`src/rtl/approx_adder_err_sweep_ctrl.sv`:
```
// Operand sequencer and error-statistics collector for characterizing an external
// approximate adder: issues counter/LFSR operand pairs and accumulates error count, sum and max.
module approx_adder_err_sweep_ctrl #(
  parameter int WIDTH = 16,
  parameter int CNT_W = 16,
  parameter int ACC_W = WIDTH + 1 + CNT_W
) (
  input  logic             clk,
  input  logic             rst_n,
  input  logic             start,
  input  logic             mode,
  input  logic [31:0]      seed,
  input  logic [CNT_W-1:0] n_samples,
  output logic [WIDTH-1:0] op_a,
  output logic [WIDTH-1:0] op_b,
  output logic             op_valid,
  input  logic [WIDTH:0]   approx_sum,
  output logic             busy,
  output logic             done,
  output logic [CNT_W-1:0] err_count,
  output logic [ACC_W-1:0] sum_abs_err,
  output logic [WIDTH:0]   max_abs_err,
  output logic [WIDTH-1:0] max_a,
  output logic [WIDTH-1:0] max_b
);

  typedef enum logic [1:0] {IDLE, RUN, DRAIN, DONE} state_t;

  localparam logic [31:0] LFSR_TAPS = 32'h8020_0003;

  state_t           state_q, state_d;
  logic             drain_q, drain_d;
  logic             mode_q, mode_d;
  logic [CNT_W-1:0] rem_q, rem_d;
  logic [31:0]      g_q, g_d, g_adv, seed_eff;
  logic [WIDTH-1:0] op_a_q, op_a_d, op_b_q, op_b_d;
  logic             clear;

  logic             s1_valid_q, s1_valid_d;
  logic [WIDTH:0]   s1_exact_q, s1_exact_d, s1_approx_q, s1_approx_d;
  logic [WIDTH-1:0] s1_a_q, s1_a_d, s1_b_q, s1_b_d;
  logic             s2_valid_q, s2_valid_d;
  logic [WIDTH:0]   s2_abs_q, s2_abs_d;
  logic [WIDTH-1:0] s2_a_q, s2_a_d, s2_b_q, s2_b_d;
  logic signed [WIDTH+1:0] diff, diff_neg;

  logic [CNT_W-1:0] err_count_q, err_count_d;
  logic [ACC_W-1:0] sum_abs_err_q, sum_abs_err_d;
  logic [WIDTH:0]   max_abs_err_q, max_abs_err_d;
  logic [WIDTH-1:0] max_a_q, max_a_d, max_b_q, max_b_d;

  // An all-zero LFSR state would lock up, so a zero seed is swapped for all ones.
  assign seed_eff = (mode && (seed == 32'h0)) ? 32'hFFFF_FFFF : seed;
  assign g_adv    = mode_q ? ({1'b0, g_q[31:1]} ^ (g_q[0] ? LFSR_TAPS : 32'h0))
                           : (g_q + 32'd1);

  always_comb begin
    state_d = state_q;
    drain_d = drain_q;
    mode_d  = mode_q;
    rem_d   = rem_q;
    g_d     = g_q;
    op_a_d  = op_a_q;
    op_b_d  = op_b_q;
    clear   = 1'b0;
    case (state_q)
      IDLE: begin
        if (start) begin
          clear   = 1'b1;
          mode_d  = mode;
          rem_d   = n_samples;
          g_d     = seed_eff;
          drain_d = 1'b0;
          if (n_samples == '0) begin
            state_d = DRAIN;
          end else begin
            state_d = RUN;
            op_a_d  = seed_eff[WIDTH+15:16];
            op_b_d  = seed_eff[WIDTH-1:0];
          end
        end
      end
      RUN: begin
        rem_d = rem_q - CNT_W'(1);
        if (rem_q == CNT_W'(1)) begin
          state_d = DRAIN;
          drain_d = 1'b0;
        end else begin
          g_d    = g_adv;
          op_a_d = g_adv[WIDTH+15:16];
          op_b_d = g_adv[WIDTH-1:0];
        end
      end
      DRAIN: begin
        drain_d = 1'b1;
        if (drain_q) state_d = DONE;
      end
      DONE: state_d = IDLE;
      default: state_d = IDLE;
    endcase
  end

  assign op_valid = (state_q == RUN);
  assign busy     = (state_q != IDLE);
  assign done     = (state_q == DONE);

  // Difference is formed one bit wider than the sum so its sign is never lost.
  assign diff     = $signed({1'b0, s1_exact_q}) - $signed({1'b0, s1_approx_q});
  assign diff_neg = -diff;

  always_comb begin
    s1_valid_d  = op_valid;
    s1_exact_d  = s1_exact_q;
    s1_approx_d = s1_approx_q;
    s1_a_d      = s1_a_q;
    s1_b_d      = s1_b_q;
    if (op_valid) begin
      s1_exact_d  = {1'b0, op_a_q} + {1'b0, op_b_q};
      s1_approx_d = approx_sum;
      s1_a_d      = op_a_q;
      s1_b_d      = op_b_q;
    end
    s2_valid_d = s1_valid_q;
    s2_abs_d   = diff[WIDTH+1] ? diff_neg[WIDTH:0] : diff[WIDTH:0];
    s2_a_d     = s1_a_q;
    s2_b_d     = s1_b_q;
  end

  // Strict greater-than keeps the earliest sample on ties.
  always_comb begin
    err_count_d   = err_count_q;
    sum_abs_err_d = sum_abs_err_q;
    max_abs_err_d = max_abs_err_q;
    max_a_d       = max_a_q;
    max_b_d       = max_b_q;
    if (clear) begin
      err_count_d   = '0;
      sum_abs_err_d = '0;
      max_abs_err_d = '0;
      max_a_d       = '0;
      max_b_d       = '0;
    end else if (s2_valid_q) begin
      if (s2_abs_q != '0) err_count_d = err_count_q + CNT_W'(1);
      sum_abs_err_d = sum_abs_err_q + ACC_W'(s2_abs_q);
      if (s2_abs_q > max_abs_err_q) begin
        max_abs_err_d = s2_abs_q;
        max_a_d       = s2_a_q;
        max_b_d       = s2_b_q;
      end
    end
  end

  always_ff @(posedge clk or negedge rst_n) begin
    if (!rst_n) begin
      state_q       <= IDLE;
      drain_q       <= 1'b0;
      mode_q        <= 1'b0;
      rem_q         <= '0;
      g_q           <= '0;
      op_a_q        <= '0;
      op_b_q        <= '0;
      s1_valid_q    <= 1'b0;
      s1_exact_q    <= '0;
      s1_approx_q   <= '0;
      s1_a_q        <= '0;
      s1_b_q        <= '0;
      s2_valid_q    <= 1'b0;
      s2_abs_q      <= '0;
      s2_a_q        <= '0;
      s2_b_q        <= '0;
      err_count_q   <= '0;
      sum_abs_err_q <= '0;
      max_abs_err_q <= '0;
      max_a_q       <= '0;
      max_b_q       <= '0;
    end else begin
      state_q       <= state_d;
      drain_q       <= drain_d;
      mode_q        <= mode_d;
      rem_q         <= rem_d;
      g_q           <= g_d;
      op_a_q        <= op_a_d;
      op_b_q        <= op_b_d;
      s1_valid_q    <= s1_valid_d;
      s1_exact_q    <= s1_exact_d;
      s1_approx_q   <= s1_approx_d;
      s1_a_q        <= s1_a_d;
      s1_b_q        <= s1_b_d;
      s2_valid_q    <= s2_valid_d;
      s2_abs_q      <= s2_abs_d;
      s2_a_q        <= s2_a_d;
      s2_b_q        <= s2_b_d;
      err_count_q   <= err_count_d;
      sum_abs_err_q <= sum_abs_err_d;
      max_abs_err_q <= max_abs_err_d;
      max_a_q       <= max_a_d;
      max_b_q       <= max_b_d;
    end
  end

  assign op_a        = op_a_q;
  assign op_b        = op_b_q;
  assign err_count   = err_count_q;
  assign sum_abs_err = sum_abs_err_q;
  assign max_abs_err = max_abs_err_q;
  assign max_a       = max_a_q;
  assign max_b       = max_b_q;

endmodule
```
`config.mk`:
```
export PLATFORM = ihp-sg13g2
export DESIGN_NAME = approx_adder_err_sweep_ctrl
export DESIGN_NICKNAME = d
export VERILOG_FILES = /design/src/rtl/approx_adder_err_sweep_ctrl.sv
export SDC_FILE = /design/constraint.sdc
export NUM_CORES = 1
export LEC_CHECK = 0
export BUFFER_PORTS_ARGS = -buffer_cell sg13g2_buf_2
export CORE_ASPECT_RATIO = 1.25
export CORE_MARGIN = 35
export CORE_UTILIZATION = 50
export DETAILED_ROUTE_END_ITERATION = 8
export PLACE_DENSITY_LB_ADDON = 0.3
export SLEW_MARGIN = 40
export SYNTH_ARGS = -nofsm -noshare
export SYNTH_HDL_FRONTEND = slang
export SYNTH_SLANG_ARGS = --single-unit
```
`constraint.sdc`:
```
create_clock -name clk -period 2.75 [get_ports clk]
set_input_delay 0.825 -clock clk [delete_from_list [all_inputs] [get_ports clk]]
set_output_delay 0.825 -clock clk [all_outputs]
set_load 0.02 [all_outputs]
```
==> qor.yml, run 1 <==
route:
  drt_iter0_drc: 830
  drt.antenna.violating_nets: 0
  drc: 0
  first_pass_iters: 4
  post_drt_wl_per_cell_um: 31.38
  wl_mm: 65.70
  viasPerCell: 6.588
  num_vias: 13800
cells_and_area:
  area_growth_pct: 10.99
  utilization_pct: 56.51
  antennaDiodeCount: 0
  drive_above_1_share_pct: 12.85
  n_fill_cell: 3189
  final_nets: 2162
cts:
  cts-root-buf: "buf_8"
  clock_latency_ns: 0.31
  cts_resized: 0
  cts_max_path_buffers: 3
  cts_setup_buffers: 0
  clock_sinks: 299
  cts_buffers: 47
  clk_pin_slew_ns: 0.03
  cts_hold_buf: 0
  cts_htree_levels: 3
  cts_tree: "built"
logic_synthesis:
  ys_warn_count: 1
  synthTopCellsByCount: "dfrbpq_1, buf_1, o21ai_1"
  synth-main-ff-cell: "dfrbpq_1"
  synth_top_cell_by_area: "dfrbpq_1"
  avgSynthCellArea_um2: 16.09
  yosys.cell_types.count: 34
  ys_seq_area_share_pct: 47.88
  synth.top_cell.area_share_pct: 47.88
  yosys-top-cells-area: "dfrbpq_1, mux2_1, o21ai_1"
  syn-num-nets: 1971
  synth.cell_area_um2: 30600
  ys_seq_elements: 299
  syn_inst: 1902
  yosysMostFrequentCell: "dfrbpq_1"
floorplan:
  die_h_um: 346.6
  io_pins: 202
  fp.dieW_um: 291.3
  die-area_um2: 100900
  coreArea_um2: 60090
  placementRows: 72
  taps: 0
  start_util_pct: 50.91
timing:
  finalHoldViolCount: 0
  setup_viol: 0
  tightest_slew_ns: 0.5539
  rsz0062_at_grt: "false"
  skew_ns: 0.009880
  post-route-min-period_ns: 2.522
  finalCritPeriodShare_pct: 91.71
  slew_headroom_pct: 77.91
  drv_slew: 0
  finalWorstSetupSlack_ns: 0.2279
  tns_ns: 0
  fmax_mhz: 396.5
  drv_fanout: 0
placement:
  dpl.hpwl_mm: 52.90
  io_buffers: 201
  post-place-ws_ns: 0.2645
  place_congestion: 0.5251
setup_path:
  startpoint: "s1_exact_q[1]"
  r2r-start: "s1_exact_q[1]"
  worstPathRequired_ns: 2.95
  critPathCaptureType: "flop"
  crit_family: "compound AO/OA/AOI/OAI gates"
  cp_slowest_cell: "nor3_1"
  crit_chain: "inv_1, a221oi_1, nor4_1, nor3_1, mux2_1, a221oi_1, and4_1, o21ai_1, a21oi_1, o21ai_1, a221oi_1, or2_1"
  crit_fanout: 7
  critPathMaxStageDelay_ns: 0.35
  path_buf_inv: 1
  startpoint_type: "flop"
  crit_top_cell: "a221oi_1"
  critPathKind: "reg -> reg"
  critical_path_arrival_ns: 2.72
run:
  max-cap-violations: 0
power_and_ir_drop:
  ir_drop_mv: 12.37
  p_leak_nw: 1854
  p_per_area_nw_per_um2: 645.2
  p_total_mw: 21.91
status:
  status: "finished, final reports clean"
worst_hold_path:
  hold_class: "reg -> reg"
  worstHoldStart: "s1_valid_q"
global_route:
  grt_max_degree: 9
  use_metal4_pct: 0.1284
  top_usage_layer: "Metal2"
  antenna_found_initial: 0
  grt_pass1_wl_mm: 97.34
  use_metal2_pct: 22.00
  gr-usage-metal3_pct: 11.62
  gr-total-overflow: 0
  grt_pass1_vias: 13220
  grtUsageTotal_pct: 8.187
## worst paths after layout
kind / slack (ns) / cells after the start / end
min in group asynchronous: 0.94 / 2 / rem_q[13]
worst max-delay path: 0.23 / 12 / s2_abs_q[16]
worst max register to register: 0.23 / 12 / s2_abs_q[16]
worst min register to register: 0.19 / 0 / s2_valid_q
worst min-delay path: 0.19 / 0 / s2_valid_q
max in group asynchronous: 1.19 / 4 / max_a[13]
## registers in the layout (all words and copies together), names as in the netlist, 17 cells and up
register,count
g_q,32
max_abs_err,17
s1_approx_q,17
s1_exact_q,17
s2_abs_q,17
sum_abs_err,33
## layout make-up
type,instances,area (um2),area share [%]
clock buffer,50,2072,6.101
timing repair buffer,377,3204,9.435
multi-input combinational,1283,13570,39.97
sequential,299,14650,43.13
inverter,85,462.7,1.362
## cell usage in the layout (no fill, tap or decap), types with 41 or more instances in the layout
master,instances
nand3_1,87
a22oi_1,42
buf_16,41
xnor2_1,80
mux2_1,107
dfrbpq_1,299
o21ai_1,183
xor2_1,72
inv_1,85
nand2b_1,61
a21oi_1,124
nor2b_1,53
buf_1,162
and2_1,41
buf_2,209
nand2_1,121
nor2_1,118
## kinds of logic after synthesis
kind of cell	synth area share [%]
buffers and inverters	7.763
and+or+nand+nor	18.01
muxes	6.346
AOI/OAI and AO/OA	12.79
xor gates and xnor gates	7.211
DFF	47.88
## power by group
| part | internal (mW) | switching, mW |
|---|---|---|
| logic | 3.81 | 4.42 |
| clock network | 2.40 | 1.26 |
| registers | 8.64 | 1.37 |
| total | 14.9 | 7.06 |
## metrics by stage
| stage | hold WS [ns] | cells | cell area, um2 |
|---|---|---|---|
| final | 0.1881 | 2094 | 33960 |
| after global placement | 0.1853 | 2044 | 31890 |
| after global routing | 0.1917 | 2094 | 33960 |
| after floorplan | 0.1836 | 1902 | 30600 |
| after detailed placement | 0.1887 | 2044 | 31890 |
| after CTS | 0.1826 | 2094 | 33960 |
## layer usage
metal / routed length (um) / vias up
Metal1: - / 7006
Metal2: 36810 / 6408
Metal3: 26360 / 380
Metal4: 2536 / 2
Metal5: 2 / -
No activity file was read; power rests on OpenSTA's default activity.
==> run 2, diff against run 1 <==
- CORE_ASPECT_RATIO: 1.25 -> 0.7
==> qor.yml, run 2 (same netlist as run 1, synthesis figures left out) <==
status:
  status: "finished, final reports clean"  # unchanged
timing:
  fmax_mhz: 385.4  # was 396.5 MHz
  finalHoldViolCount: 0  # unchanged
  tightest_slew_ns: 0.8141  # was 0.5539 ns
  post-route-min-period_ns: 2.595  # was 2.522 ns
  skew_ns: 0.01036  # was 0.009880 ns
  drv_slew: 0  # unchanged
  fin_hold_ws_ns: 0.1925  # was 0.1881 ns
  slew_headroom_pct: 67.53  # was 77.91%
  drv_fanout: 0  # unchanged
  finalCritPeriodShare_pct: 94.36  # was 91.71%
  setup_viol: 0  # unchanged
power_and_ir_drop:
  ir_drop_mv: 11.68  # was 12.37 mV
  switchingPower_mw: 7.243  # was 7.055 mW
  p_total_mw: 22.41  # was 21.91 mW
  p_per_area_nw_per_um2: 653.4  # was 645.2 nW/um2
  p_sw_share_pct: 32.33  # was 32.20%
  p_leak_nw: 1836  # was 1854 nW
  power_frac_seq_pct: 44.6  # was 45.7%
  internal_power_mw: 15.16  # was 14.85 mW
  pwr-share-comb_pct: 37.7  # was 37.6%
  clockPowerShare_pct: 17.7  # was 16.7%
setup_path:
  startpoint_type: "flop"  # unchanged
  crit_family: "compound AO/OA/AOI/OAI gates"  # unchanged
  r2r_slack_ns: 0.16  # was 0.23 ns
  worstPathRequired_ns: 2.89  # was 2.95 ns
  critPathMaxStageDelay_ns: 0.32  # was 0.35 ns
  cp_slowest_cell: "nand4_1"  # was nor3_1
  crit_fanout: 8  # was 7
  critical_path_arrival_ns: 2.74  # was 2.72 ns
  critPathCaptureType: "flop"  # unchanged
  critPathKind: "reg -> reg"  # unchanged
  crit_chain: "nor2b_1, a221oi_1, nand4_1, a21o_1, a21oi_1, or4_1, a221oi_1, or3_1, a21o_1, a21oi_1, buf_1, mux2_1, xor2_1"  # was inv_1, a221oi_1, nor4_1, nor3_1, mux2_1, a221oi_1, and4_1, o21ai_1, a21oi_1, o21ai_1, a221oi_1, or2_1
  path_buf_inv: 1  # unchanged
global_route:
  grtUsageTotal_pct: 8.363  # was 8.187%
  antenna_found_initial: 0  # unchanged
  grt_max_degree: 9  # unchanged
  gr-total-overflow: 0  # unchanged
  grt_pass1_wl_mm: 100.6  # was 97.34 mm
  grt_pass1_vias: 13990  # was 13,220
route:
  first_pass_iters: 4  # unchanged
  drt.antenna.violating_nets: 0  # unchanged
  viasPerCell: 6.587  # was 6.588
  post_drt_wl_per_cell_um: 31.77  # was 31.38 um
  drc: 0  # unchanged
  num_vias: 13860  # was 13,800
  wl_mm: 66.85  # was 65.70 mm
  drt_iter0_drc: 724  # was 830
floorplan:
  die-area_um2: 101300  # was 100,900 um2
  coreArea_um2: 60260  # was 60,090 um2
  io_pins: 202  # unchanged
  taps: 0  # unchanged
  start_util_pct: 50.78  # was 50.91%
  placementRows: 54  # was 72
  die_h_um: 277.0  # was 346.6 um
  fp.dieW_um: 365.7  # was 291.3 um
cells_and_area:
  drive_above_1_share_pct: 13.02  # was 12.85%
  antennaDiodeCount: 0  # unchanged
  mostFrequentLayoutCells: "dfrbpq_1, buf_2, o21ai_1"  # unchanged
  area_growth_pct: 12.08  # was 10.99%
  final_nets: 2172  # was 2,162
  layout_commonest_cell: "dfrbpq_1"  # unchanged
  n_fill_cell: 3262  # was 3,189
  utilization_pct: 56.91  # was 56.51%
  largest_reg_flops: 33  # unchanged
cts:
  cts_tree: "built"  # unchanged
  cts_htree_levels: 3  # unchanged
  clk_pin_slew_ns: 0.02  # was 0.03 ns
  clock_sinks: 299  # unchanged
  cts_hold_buf: 0  # unchanged
  cts_max_path_buffers: 3  # unchanged
  cts_buffers: 47  # unchanged
  clock_latency_ns: 0.27  # was 0.31 ns
  cts-root-buf: "buf_16"  # was buf_8
placement:
  io_buffers: 201  # unchanged
  dpl.hpwl_mm: 53.86  # was 52.90 mm
  place_congestion: 0.5244  # was 0.5251
run:
  max-cap-violations: 0  # unchanged
worst_hold_path:
  hold_class: "reg -> reg"  # unchanged
-- run 2: cell count changes in the layout (fill, tap and decap cells not counted) --
cell | before | now
nor3_1 | 33 | 32
nor3_2 | 1 | 2
buf_1 | 162 | 168
buf_8 | 14 | 8
buf_16 | 41 | 50
buf_4 | 1 | 2
-- run 2: stage by stage --
| step | area [um2] | TNS (ns) | setup slack, ns | std cells |
|---|---|---|---|---|
| global route | 34290 | -0.003101 | -0.003101 | 2104 |
| finish | 34290 | 0 | 0.1551 | 2104 |
| detailed placement | 32000 | 0 | 0.1915 | 2051 |
| floorplan | 30600 | 0 | 0.3015 | 1902 |
| global placement | 31990 | 0 | 0.2833 | 2050 |
| CTS | 34260 | 0 | 0.1994 | 2101 |
-- run 2: worst paths after layout --
kind / cells after the start / endpoint / startpoint
min reg2reg: 0 / s2_valid_q / s1_valid_q
max reg2reg: 13 / s2_abs_q[14] / s1_approx_q[1]
max: 13 / s2_abs_q[14] / s1_approx_q[1]
max in group asynchronous: 4 / g_q[3] / rst_n
min: 0 / s2_valid_q / s1_valid_q
min in group asynchronous: 2 / err_count[10] / rst_n
-- run 2: power by group through the flow --
stage,Clock (mW),Sequential (mW),Combinational (mW)
6_report,3.97,10.0,8.44
5_1_grt,4.15,10.2,9.27
4_1_cts,3.99,9.99,8.41
3_5_place_dp,0,10.0,8.36
3_3_place_gp,0,9.98,8.18
2_1_floorplan,0,9.41,6.66
-- run 2: repair_timing --
| item | 4_1_cts | 5_1_grt |
|---|---|---|
| setup buffers | 0 | 3 |
| resized for setup | 0 | 1 |
| endpoints found under the setup margin | 0 | 5 |
-- run 2: area by class of cell --
class	count	area, um2	share of cell area [%]
Clock buffer	50	2268	6.614
Multi-Input combinational cell	1283	13580	39.60
Timing Repair Buffer	387	3333	9.720
Sequential cell	299	14650	42.71
Inverter	85	462.7	1.349
-- run 2: layer usage --
metal / wire length, um / track usage (%) / share of wire [%]
Metal2: 34920 / 20.10 / 52
Metal3: 30220 / 13.88 / 45
Metal4: 1706 / 0.04963 / 2.6
Metal5: 11 / 0 / 0.016
==> run 3, diff against run 2 <==
--- a/config.mk
+++ b/config.mk
@@ -12,4 +12,5 @@
 export DETAILED_ROUTE_END_ITERATION = 8
 export PLACE_DENSITY_LB_ADDON = 0.3
+export SETUP_SLACK_MARGIN = 0.5
 export SLEW_MARGIN = 40
 export SYNTH_ARGS = -nofsm -noshare
==> constraint.sdc (replaced) <==
create_clock -name clk -period 2.75 [get_ports clk]
set_input_delay 0.6875 -clock clk [delete_from_list [all_inputs] [get_ports clk]]
set_output_delay 0.6875 -clock clk [all_outputs]
set_load 0.02 [all_outputs]
==> qor.yml, run 3 (same netlist as run 1, synthesis figures left out) <==
cts:
  clock_latency_ns: 0.27  # about the same
  cts_max_path_buffers: 3  # unchanged
  clock_sinks: 299  # unchanged
  cts-root-buf: "buf_16"  # unchanged
  cts_buffers: 47  # unchanged
  cts_tree: "built"  # unchanged
  cts_htree_levels: 3  # unchanged
  clk_pin_slew_ns: 0.03  # was 0.02 ns
timing:
  drv_slew: 0  # unchanged
  fmax_mhz: 441.6  # was 385.4 MHz
  setup_viol: 0  # unchanged
  rsz0062_at_grt: "true"
  tightest_slew_ns: 0.4669  # was 0.8141 ns
  post-route-min-period_ns: 2.264  # was 2.595 ns
  fin_hold_ws_ns: 0.1927  # was 0.1925 ns
  finalWorstSetupSlack_ns: 0.4857  # was 0.1551 ns
  finalHoldViolCount: 0  # unchanged
  skew_ns: 0.006240  # was 0.01036 ns
  drv_fanout: 0  # unchanged
  finalCritPeriodShare_pct: 82.34  # was 94.36%
  tns_ns: 0  # unchanged
  slew_headroom_pct: 81.38  # was 67.53%
setup_path:
  r2r-start: "g_q[0]"  # was s1_approx_q[1]
  startpoint_type: "flop"  # unchanged
  critPathMaxStageDelay_ns: 0.30  # was 0.32 ns
  critPathCaptureType: "flop"  # unchanged
  cp_slowest_cell: "or4_1"  # was nand4_1
  worstPathRequired_ns: 2.90  # was 2.89 ns
  critPathKind: "reg -> reg"  # unchanged
  crit_chain: "and4_1, and4_1, nand4_1, nor4_2, and4_2, nand4_1, or4_1, nor2_2, xor2_1, o21ai_1, a22oi_1, mux2_1"  # was nor2b_1, a221oi_1, nand4_1, a21o_1, a21oi_1, or4_1, a221oi_1, or3_1, a21o_1, a21oi_1, buf_1, mux2_1, xor2_1
  crit_fanout: 5  # was 8
  crit_family: "simple AND/OR/NAND/NOR gates"  # was compound AO/OA/AOI/OAI gates
  startpoint: "g_q[0]"  # was s1_approx_q[1]
  critical_path_arrival_ns: 2.41  # was 2.74 ns
  path_buf_inv: 0  # was 1
floorplan:
  taps: 0  # unchanged
  fp.dieW_um: 365.7  # unchanged
  placementRows: 54  # unchanged
  die_h_um: 277.0  # unchanged
  coreArea_um2: 60260  # unchanged
  die-area_um2: 101300  # unchanged
  io_pins: 202  # unchanged
  start_util_pct: 50.78  # unchanged
cells_and_area:
  drive_above_1_share_pct: 15.25  # was 13.02%
  area_growth_pct: 13.25  # was 12.08%
  layout_commonest_cell: "dfrbpq_1"  # unchanged
  largest_reg_flops: 33  # unchanged
  stdcell_area_um2: 34650  # was 34,290 um2
  antennaDiodeCount: 0  # unchanged
  multi_input_area_um2: 13730  # was 13,580 um2
  mostFrequentLayoutCells: "dfrbpq_1, buf_2, buf_1"  # was dfrbpq_1, buf_2, o21ai_1
  final_nets: 2199  # was 2,172
  seq_area_um2: 14670  # was 14,650 um2
  n_fill_cell: 3189  # was 3,262
run:
  max-cap-violations: 0  # unchanged
route:
  num_vias: 13970  # was 13,860
  drt_iter0_drc: 774  # was 724
  drc: 0  # unchanged
  post_drt_wl_per_cell_um: 31.66  # was 31.77 um
  wl_mm: 67.46  # was 66.85 mm
  viasPerCell: 6.553  # was 6.587
  drt.antenna.violating_nets: 0  # unchanged
  first_pass_iters: 5  # was 4
global_route:
  grtUsageTotal_pct: 8.326  # was 8.363%
  gr-total-overflow: 0  # unchanged
  grt_pass1_wl_mm: 100.3  # was 100.6 mm
  grt_pass1_vias: 13950  # was 13,990
  grt_max_degree: 9  # unchanged
  antenna_found_initial: 0  # unchanged
placement:
  post-place-ws_ns: 0.2084  # was 0.1915 ns
  place_area_um2: 31820  # was 32,000 um2
  place_congestion: 0.5141  # was 0.5244
  io_buffers: 201  # unchanged
  dpl.hpwl_mm: 52.94  # was 53.86 mm
worst_hold_path:
  worstHoldStart: "s1_valid_q"  # unchanged
  hold_class: "reg -> reg"  # unchanged
status:
  status: "finished, final reports clean"  # unchanged
power_and_ir_drop:
  p_per_area_nw_per_um2: 652.7  # was 653.4 nW/um2
  p_leak_nw: 1827  # was 1836 nW
  ir_drop_mv: 24.43  # was 11.68 mV
-- run 3: cell types whose count changed in the layout (fill, tap and decap cells not counted), moves of 6 or more --
cell      previous run  this run
dfrbpq_2             0        12
dfrbpq_1           299       287
nor2b_1             53        47
buf_2              209       222
buf_1              168       185
nor2b_2              0         6
-- run 3: final cells by class --
type / count / share of cell area (%)
Clock buffer: 50 / 6.546
Inverter: 85 / 1.341
Multi-Input combinational cell: 1283 / 39.61
Sequential cell: 299 / 42.34
Timing Repair Buffer: 414 / 10.16
-- run 3: metal layers --
layer,GRT usage [%],vias to the layer above,wire (um)
Metal5,0,-,90
Metal4,0.1489,12,2066
Metal3,13.76,373,29980
Metal2,19.98,6516,35320
Metal1,-,7064,-
-- run 3: final timing paths --
path	cells after the start	end	slack [ns]
setup / recovery	12	g_q[30]	0.49
hold / removal	0	s2_valid_q	0.19
setup reg to reg	12	g_q[30]	0.49
hold reg to reg	0	s2_valid_q	0.19
max in group asynchronous	4	op_a[5]	1.28
min in group asynchronous	1	op_a[14]	0.74
-- run 3: report_power, final --
group          total (mW)  internal, mW  switching [mW]
Clock                3.96          2.64            1.32
Combinational        8.67          4.00            4.67
Sequential           9.98          8.66            1.32
-- run 3: repair_timing --
item | CTS | global route
endpoints found under the setup margin | 27 | 100
hold buffers | 0 | 0
pin swaps | 6 | 25
setup buffers | 10 | 32
gates resized for setup | 7 | 46
-- run 3: stage by stage --
| step | power, mW | utilization, % | cells |
|---|---|---|---|
| after global placement | 17.99 | 52.81 | 2039 |
| after CTS | 22.31 | 56.77 | 2099 |
| final | 22.62 | 57.50 | 2131 |
| after global routing | 23.86 | 57.50 | 2131 |
| after detailed placement | 18.20 | 52.81 | 2039 |
| after floorplan | 16.07 | - | 1902 |
